[src/rtl/servo_pwm_capture.sv]
// Servo PWM receiver: measures high time and rise-to-rise period of pwm_in and publishes them
// with a quantized 3-bit position code, an in-range flag and a sticky timeout flag.
module servo_pwm_capture #(
    parameter int unsigned CNT_W    = 20,
    parameter int unsigned MIN_HIGH = 25000,
    parameter int unsigned STEP     = 3125,
    parameter int unsigned MAX_HIGH = 50000,
    parameter int unsigned TIMEOUT  = 1000000
) (
    input  logic             clock,
    input  logic             ctrl_reset_n,
    input  logic             pwm_in,
    output logic [CNT_W-1:0] high_cnt,
    output logic [CNT_W-1:0] period_cnt,
    output logic [2:0]       pos_case,
    output logic             in_range,
    output logic             meas_valid,
    output logic             timeout,
    output logic [31:0]      data_word
);

    localparam logic [CNT_W-1:0] TimeoutCnt = CNT_W'(TIMEOUT);
    localparam logic [CNT_W-1:0] MinCnt     = CNT_W'(MIN_HIGH);
    localparam logic [CNT_W-1:0] MaxCnt     = CNT_W'(MAX_HIGH);
    localparam logic [CNT_W-1:0] OneCnt     = CNT_W'(1);

    typedef enum logic [1:0] {StIdle, StHigh, StLow} state_e;

    state_e           state_q;
    logic             s1_q, s2_q, s3_q;
    logic [CNT_W-1:0] hcnt_q, pcnt_q, idle_cnt_q;
    logic             rise, fall;
    logic [2:0]       pos_calc;
    logic             in_range_calc;

    assign rise = s2_q & ~s3_q;
    assign fall = ~s2_q & s3_q;

    // Comparator chain against MIN_HIGH + i*STEP replaces a divider.
    always_comb begin
        pos_calc      = 3'd0;
        in_range_calc = 1'b0;
        if (hcnt_q < MinCnt) begin
            pos_calc = 3'd0;
        end else if (hcnt_q > MaxCnt) begin
            pos_calc = 3'd7;
        end else begin
            in_range_calc = 1'b1;
            for (int unsigned i = 1; i <= 7; i++) begin
                if (hcnt_q >= CNT_W'(MIN_HIGH + i * STEP)) begin
                    pos_calc = pos_calc + 3'd1;
                end
            end
        end
    end

    always_ff @(posedge clock) begin
        if (!ctrl_reset_n) begin
            state_q    <= StIdle;
            s1_q       <= 1'b0;
            s2_q       <= 1'b0;
            s3_q       <= 1'b0;
            hcnt_q     <= '0;
            pcnt_q     <= '0;
            idle_cnt_q <= '0;
            high_cnt   <= '0;
            period_cnt <= '0;
            pos_case   <= 3'd0;
            in_range   <= 1'b0;
            meas_valid <= 1'b0;
            timeout    <= 1'b0;
        end else begin
            s1_q       <= pwm_in;
            s2_q       <= s1_q;
            s3_q       <= s2_q;
            meas_valid <= 1'b0;
            unique case (state_q)
                StIdle: begin
                    if (rise) begin
                        hcnt_q     <= OneCnt;
                        pcnt_q     <= OneCnt;
                        idle_cnt_q <= '0;
                        state_q    <= StHigh;
                    end else if (idle_cnt_q >= TimeoutCnt) begin
                        timeout <= 1'b1;
                    end else begin
                        idle_cnt_q <= idle_cnt_q + OneCnt;
                    end
                end
                StHigh, StLow: begin
                    // Timeout outranks a coincident rise; that rise is simply lost.
                    if (pcnt_q >= TimeoutCnt) begin
                        timeout    <= 1'b1;
                        idle_cnt_q <= '0;
                        state_q    <= StIdle;
                    end else if (state_q == StLow && rise) begin
                        high_cnt   <= hcnt_q;
                        period_cnt <= pcnt_q;
                        pos_case   <= pos_calc;
                        in_range   <= in_range_calc;
                        timeout    <= 1'b0;
                        meas_valid <= 1'b1;
                        hcnt_q     <= OneCnt;
                        pcnt_q     <= OneCnt;
                        state_q    <= StHigh;
                    end else begin
                        pcnt_q <= pcnt_q + OneCnt;
                        if (state_q == StHigh) begin
                            if (fall) begin
                                state_q <= StLow;
                            end else begin
                                hcnt_q <= hcnt_q + OneCnt;
                            end
                        end
                    end
                end
                default: state_q <= StIdle;
            endcase
        end
    end

    assign data_word = {timeout, in_range, 7'b0, pos_case, high_cnt[19:0]};

endmodule

[config.mk]
export PLATFORM = ihp-sg13g2
export DESIGN_NAME = servo_pwm_capture
export DESIGN_NICKNAME = d
export VERILOG_FILES = /design/src/rtl/servo_pwm_capture.sv
export SDC_FILE = /design/constraint.sdc
export NUM_CORES = 1
export LEC_CHECK = 0
export ABC_AREA = 1
export CAP_MARGIN = 20
export CELL_PAD_IN_SITES_DETAIL_PLACEMENT = 0
export CELL_PAD_IN_SITES_GLOBAL_PLACEMENT = 2
export CORE_MARGIN = 30
export CORE_UTILIZATION = 35
export DETAILED_ROUTE_END_ITERATION = 10
export DONT_BUFFER_PORTS = 1
export GPL_TIMING_DRIVEN = 0
export HOLD_SLACK_MARGIN = 0.02
export PLACE_DENSITY = 0.8
export SYNTH_ARGS = -nofsm -noshare
export SYNTH_HDL_FRONTEND = slang
export SYNTH_SLANG_ARGS = --single-unit
[constraint.sdc]
create_clock -name clock -period 1.6 [get_ports clock]
set_input_delay 0.16 -clock clock [delete_from_list [all_inputs] [get_ports clock]]
set_output_delay 0.16 -clock clock [all_outputs]
set_load 0.02 [all_outputs]
==> flow_metrics.py, run 1 <==
metrics = {
    "cells_and_area": {
        "nNetsFinal": 924,
        "fin_area_um2": 13000,
        "antenna_cells": 0,
        "area_growth_pct": 22.9,
        "final_cell_count_no_fill": 920,
        "final_util": 0.441,
        "layout-drive-gt1-share": 0.120,
    },
    "power_and_ir_drop": {
        "cellLeakagePower_nw": 1080,
        "comb_power_share": 0.215,
        "switching_power_mw": 1.93,
        "p_sw_frac": 0.236,
        "power_frac_seq": 0.506,
        "p_int_mw": 6.24,
        "p_clk_frac": 0.279,
        "vdd_drop_max_v": 0.00892,
        "power_density_nw_per_um2": 628,
    },
    "worst_setup_path": {
        "critical_path.startpoint_type": "flip-flop",
        "crit_path_end_kind": "flip-flop",
        "critPathMaxStageDelay_ps": 230,
        "r2r_start": "pcnt_q[11]$_SDFFE_PN0P_",
        "path_cells": "buf_1 -> nand4_1 -> nor4_2 -> nand3_1 -> nor2_2 -> inv_2 -> nor2_2 -> nand2_2 -> o21ai_1 -> nand2_2 -> nand2_2 -> nor2_2",
        "critical_path_class": "flip-flop to flip-flop",
        "cp_max_fo": 4,
        "required_ps": 1790,
        "arrival_ps": 1730,
        "reg2reg_slack_ps": 60,
        "timing.rr.end": "pcnt_q[19]$_SDFFE_PN0P_",
        "r2r_cells": 12,
        "crit_slowest_cell": "nor4_2",
    },
    "floorplan": {
        "start_util": 0.359,
        "core_region_area_um2": 29500,
        "n_tap_cell": 0,
        "die_w_um": 234,
        "rows": 45,
        "dieHeight_um": 234,
        "ios": 81,
        "die_area_um2": 54700,
    },
    "run": {
        "maxCapViolations": 0,
    },
    "placed_design": {
        "dp_hpwl_mm": 18.5,
        "dpl.cell_count": 869,
        "place_area_um2": 11600,
        "port_buffers": 0,
        "place.gp.congestion": 0.533,
    },
    "synth": {
        "syn_avg_cell_area_um2": 14.6,
        "syn-cell-area_um2": 10600,
        "synth_cell_types": 31,
        "ys_seq_elements": 111,
        "yosysWarnings": 1,
        "seq_area_frac_synth": 0.514,
        "postSynthCellCount": 726,
    },
    "cts": {
        "cts_buffers": 17,
        "cts_tree": "built",
        "clock_latency_ps": 300,
        "clockBufferDepth": 2,
        "clk_pin_slew_worst_paths_ps": 30,
        "cts.sink_count": 111,
        "clock-root-buffer": "buf_8",
        "ctsHtreeMaxLevel": 4,
    },
    "sta": {
        "fmax_mhz": 647,
        "fanout_violations": 1,
        "slew_violations": 0,
        "fin_skew_ps": 2.77,
        "fin_tns_setup_ps": 0,
        "max_slew_margin": 0.846,
        "finalCritPeriodShare": 0.965,
        "rsz0062_at_grt": "yes",
        "setup_violations": 0,
        "period_needed_ps": 1540,
        "hold_viol": 0,
        "worst_pin_slew_ps": 387,
    },
    "grt": {
        "antenna_found_initial": 0,
        "grt_pass1_vias": 5173,
        "grt_pass1_wl_mm": 34.9,
        "grt-ovfl-total": 0,
        "grt_max_degree": 17,
        "grtUsageTotal": 0.0560,
    },
    "status": {
        "failed_checks": "max-fanout violations",
        "status": "finished with violations",
    },
    "hold_path": {
        "min_path_cells": 4,
        "hp-class": "primary input to flip-flop",
        "min-delay-start": "ctrl_reset_n",
        "hold_path_end": "idle_cnt_q[3]$_SDFFE_PN0P_",
    },
    "route": {
        "wl_per_cell_um": 25.1,
        "dr.pass1.iters": 4,
        "vias": 5113,
        "drc": 0,
        "wl_mm": 23.1,
        "vias_per_cell": 5.56,
        "detail-route-antenna-nets": 0,
        "drt_iter0_drc": 258,
    },
}
==> per-layer routing <==
| layer | up-vias | wire length, um | part of all wire | global-route usage |
|---|---|---|---|---|
| Metal5 | - | 0 | 0 | 0 |
| Metal4 | 0 | 532 | 0.023 | 0 |
| Metal3 | 77 | 9780 | 0.42 | 0.0884 |
| Metal2 | 2285 | 12800 | 0.55 | 0.141 |
| Metal1 | 2751 | - | - | - |
==> Yosys cell counts <==
library cell  count  area [um2]
nor2b_1           7        63.5
nand3_1          28         254
o21ai_1          70         635
xor2_1            1        14.5
a21oi_1          78         708
nand4_1          17         185
nand3b_1          2        25.4
inv_2             2        14.5
nor4_1            7        76.2
nor2_2            6        65.3
nor3_2            5        81.6
buf_4             2        29.0
nand2_1          64         464
a21o_1            5        63.5
nand2b_1          4        36.3
nor4_2            1        21.8
tielo             1        7.26
a22oi_1           3        32.5
inv_1            90         490
a221oi_1          4        58.1
nor3_1           52         472
and2_1            7        63.5
nor2_1           81         588
and3_1            3        38.1
buf_2             7        63.5
buf_8             3        70.8
xnor2_1           2        29.0
dfrbpq_1        111        5440
tiehi             1        7.26
buf_1            53         385
nand2_2           9        98.0
==> cell usage in the layout, fill, tap and decap left out, types with 9 or more instances in the layout <==
cell type	instances
dfrbpq_1	102
inv_1	88
buf_2	19
buf_16	19
nand2_2	14
a21oi_1	77
dfrbpq_2	9
buf_1	88
nand2_1	59
nor2_2	16
nor2_1	71
nor3_2	10
tiehi	111
o21ai_1	70
nor3_1	47
nand3_1	28
nand4_1	17
==> cell families (layout without fill, tap and decap cells) <==
logic type	Yosys count	in the layout	share of synthesized area
AOI/OAI and AO/OA	160	160	0.142
xor gates and xnor gates	3	3	0.00412
buffers and inverters	157	235	0.0995
DFF	111	111	0.514
other	2	118	0.00137
and+or+nand+nor	293	293	0.239
==> power by group through the flow <==
stage	registers [mW]	logic, mW	clock network [mW]
6_report	4.13	1.76	2.28
5_1_grt	4.15	1.92	2.44
4_1_cts	4.13	1.48	2.34
3_5_place_dp	4.17	1.22	0
3_3_place_gp	4.16	1.13	0
2_1_floorplan	4.12	0.792	0
==> what timing repair did <==
action                                  4_1_cts  5_1_grt
hold buffers                                  1        0
pin swaps                                     5       17
setup buffers                                 5       27
endpoints found under the setup margin       82       89
endpoints found under the hold margin         1        0
resized for setup                            32       46
==> area by class of cell <==
class / instances / area (um2)
Fill cell: 1855 / 16500
Sequential cell: 111 / 5450
Multi-Input combinational cell: 456 / 4180
Tie cell: 118 / 856
Clock buffer: 17 / 749
Timing Repair Buffer: 60 / 659
Buffer: 65 / 572
Inverter: 92 / 521
Clock inverter: 1 / 5.44
==> state kept, by name (all words and copies together), names as in the netlist <==
| signal | count |
|---|---|
| in_range | 1 |
| high_cnt | 20 |
| pcnt_q | 20 |
| idle_cnt_q | 20 |
| state_q | 2 |
| hcnt_q | 20 |
| pos_case | 3 |
| s1_q | 1 |
| timeout | 1 |
| meas_valid | 1 |
| s2_q | 1 |
| period_cnt | 20 |
| s3_q | 1 |
==> critical path: cells and delay by family (launching register included) <==
kind,cells,cell delay [ps]
simple gates,9,960
flops,1,190
buf+inv,2,150
compound gates,1,140
==> worst max-delay path by stage <==
stage / start / to / depth (start not counted)
after floorplan: hcnt_q[7]$_SDFFE_PN0P_ / hcnt_q[19]$_SDFFE_PN0P_ / 11
after global placement: s2_q$_SDFF_PN0_ / pcnt_q[6]$_SDFFE_PN0P_ / 9
after detailed placement: pcnt_q[11]$_SDFFE_PN0P_ / hcnt_q[18]$_SDFFE_PN0P_ / 17
after CTS: pcnt_q[11]$_SDFFE_PN0P_ / hcnt_q[18]$_SDFFE_PN0P_ / 17
after global routing: state_q[0]$_SDFFE_PN0P_ / hcnt_q[12]$_SDFFE_PN0P_ / 13
final: pcnt_q[11]$_SDFFE_PN0P_ / pcnt_q[19]$_SDFFE_PN0P_ / 12
==> metrics by stage <==
step / setup slack (ps) / power, mW / hold slack [ps]
after CTS: 4.47 / 7.95 / 202
after global placement: -171 / 5.29 / 242
after global routing: -48.5 / 8.51 / 207
final: 55.5 / 8.17 / 193
after floorplan: 245 / 4.91 / 241
after detailed placement: -576 / 5.38 / 247
No activity file was read; power rests on OpenSTA's default activity.
==> inputs of run 2 (changes only) <==
--- a/config.mk
+++ b/config.mk
@@ -9,13 +9,14 @@
 export CAP_MARGIN = 20
 export CELL_PAD_IN_SITES_DETAIL_PLACEMENT = 0
 export CELL_PAD_IN_SITES_GLOBAL_PLACEMENT = 2
+export CORE_ASPECT_RATIO = 0.75
 export CORE_MARGIN = 30
 export CORE_UTILIZATION = 35
 export DETAILED_ROUTE_END_ITERATION = 10
 export DONT_BUFFER_PORTS = 1
 export GPL_TIMING_DRIVEN = 0
 export HOLD_SLACK_MARGIN = 0.02
-export PLACE_DENSITY = 0.8
+export PLACE_DENSITY = 0.78
 export SYNTH_ARGS = -nofsm -noshare
 export SYNTH_HDL_FRONTEND = slang
 export SYNTH_SLANG_ARGS = --single-unit
==> run 2 against run 1 <==
Effect of this change:
- the run still ends with max-fanout violations unresolved
- total power up 0.81%
- first-iteration DRC count down 11%
- die area up 0.40%
- cell area up 1.3%
- hold slack better by 3.6 ps
- non-clock buffer count up 7
- largest power group unchanged
==> flow_metrics.py, run 2 (synthesis results as in run 1) <==
metrics = {
    "placed_design": {
        "pre_cts_ws_ps": -369,
        "dp_hpwl_mm": 19.2,
        "place.gp.congestion": 0.521,
        "dpl.cell_count": 869,
        "port_buffers": 0,
    },
    "route": {
        "drc": 0,
        "vias_per_cell": 5.59,
        "drt_iter0_drc": 230,
        "top_layer": "Metal5",
        "wl_mm": 24.3,
        "dr.pass1.iters": 4,
        "routed-wl-metal3_mm": 12.0,
        "detail-route-antenna-nets": 0,
        "vias": 5186,
        "dr_wl_metal4_um": 381,
        "wl_per_cell_um": 26.2,
        "wl_metal2_mm": 11.9,
    },
    "floorplan": {
        "start_util": 0.358,
        "dieHeight_um": 211,
        "rows": 39,
        "die_w_um": 261,
        "ios": 81,
        "die_area_um2": 54900,
        "core_region_area_um2": 29500,
        "n_tap_cell": 0,
    },
    "worst_setup_path": {
        "arrival_ps": 1770,
        "critical_path.startpoint_type": "flip-flop",
        "cp_max_fo": 4,
        "crit_path_end_kind": "flip-flop",
        "required_ps": 1790,
        "critical_path_class": "flip-flop to flip-flop",
    },
    "cts": {
        "clock_latency_ps": 300,
        "cts_tree": "built",
        "cts.sink_count": 111,
        "cts_buffers": 17,
        "ctsHtreeMaxLevel": 4,
        "clock-root-buffer": "buf_8",
        "clockBufferDepth": 2,
        "clk_pin_slew_worst_paths_ps": 30,
    },
    "power_and_ir_drop": {
        "vdd_drop_max_v": 0.0111,
        "cellLeakagePower_nw": 1070,
        "finalPower_mw": 8.23,
        "power_density_nw_per_um2": 625,
    },
    "status": {
        "status": "finished with violations",
        "failed_checks": "max-fanout violations",
    },
    "sta": {
        "fin_tns_setup_ps": 0,
        "period_needed_ps": 1580,
        "max_slew_margin": 0.895,
        "fanout_violations": 1,
        "finalCritPeriodShare": 0.989,
        "rsz0062_at_grt": "yes",
        "fmax_mhz": 632,
        "fin_ws_ps": 17.0,
        "fin_skew_ps": 6.19,
        "setup_violations": 0,
        "slew_violations": 0,
        "worst_pin_slew_ps": 264,
        "hold_viol": 0,
    },
    "grt": {
        "grt_pass1_vias": 5400,
        "antenna_found_initial": 0,
        "grtUsageTotal": 0.0579,
        "grt_max_degree": 17,
        "grt-ovfl-total": 0,
        "grt_pass1_wl_mm": 36.7,
    },
    "cells_and_area": {
        "nFillCells": 1852,
        "layout_common_cells": "tiehi, dfrbpq_1, buf_1",
        "nNetsFinal": 931,
        "final_util": 0.446,
        "multiInputGateArea_um2": 4240,
        "seq_area_um2": 5460,
        "area_growth_pct": 24.5,
        "layout-drive-gt1-share": 0.139,
        "final_common_cell": "tiehi",
        "final_cell_count_no_fill": 927,
        "antenna_cells": 0,
    },
    "run": {
        "maxCapViolations": 0,
    },
    "hold_path": {
        "hp-class": "primary input to flip-flop",
    },
}
[run 2: metrics by stage]
stage                     cell area (um2)  hold WS, ps
after CTS                           12600          203
after global placement              11400          249
final                               13200          196
after detailed placement            11600          247
after global routing                13200          190
after floorplan                     11400          241
[run 2: worst paths after layout]
| kind | slack [ps] | startpoint | end | cells after the start |
|---|---|---|---|---|
| worst max-delay path | 20 | pcnt_q[0]$_SDFFE_PN0P_ | pcnt_q[19]$_SDFFE_PN0P_ | 13 |
| worst max register to register | 20 | pcnt_q[0]$_SDFFE_PN0P_ | pcnt_q[19]$_SDFFE_PN0P_ | 13 |
| worst min register to register | 260 | s1_q$_SDFF_PN0_ | s2_q$_SDFF_PN0_ | 2 |
| worst min-delay path | 200 | ctrl_reset_n | hcnt_q[4]$_SDFFE_PN0P_ | 4 |
[run 2: final cells by class]
| cell class | count | area share |
|---|---|---|
| plain buffers | 65 | 0.0445 |
| clock buffers | 17 | 0.0569 |
| clock inverters | 1 | 0.000413 |
| inverters | 92 | 0.0400 |
| multi-input cells | 456 | 0.322 |
| flip-flops and latches | 111 | 0.414 |
| tie cells | 118 | 0.0650 |
| repair buffers | 67 | 0.0568 |
[run 2: repair_timing]
action                                  4_1_cts  5_1_grt
hold buffers                                  1        0
resized for setup                            37       66
endpoints found under the setup margin       92       92
setup buffers                                 8       32
pin swaps                                     4       27
hold endpoints to repair                      1        0
[run 2: per-layer routing]
metal   vias up  global-route usage
Metal1     2761                   -
Metal2     2363               0.125
Metal3       60               0.107
Metal4        2             0.00109
Metal5        -                   0
[run 2: critical path: stages (launching register included)]
cell and delay, ps:
dfrbpq_2 190, nand2_2 70, nor2_2 100, nand2_2 90, nor4_2 220, nand3_1 190
nor2_2 120, inv_2 50, nor2_2 70, nand2_2 60, o21ai_1 150, nand2_2 90
nand2_2 40, nor2_2 30
[run 2: power breakdown]
group / total [mW] / switching [mW] / internal (mW)
sequential: 4.14 / 0.137 / 4.00
clock: 2.30 / 0.801 / 1.50
combinational: 1.79 / 1.04 / 0.751
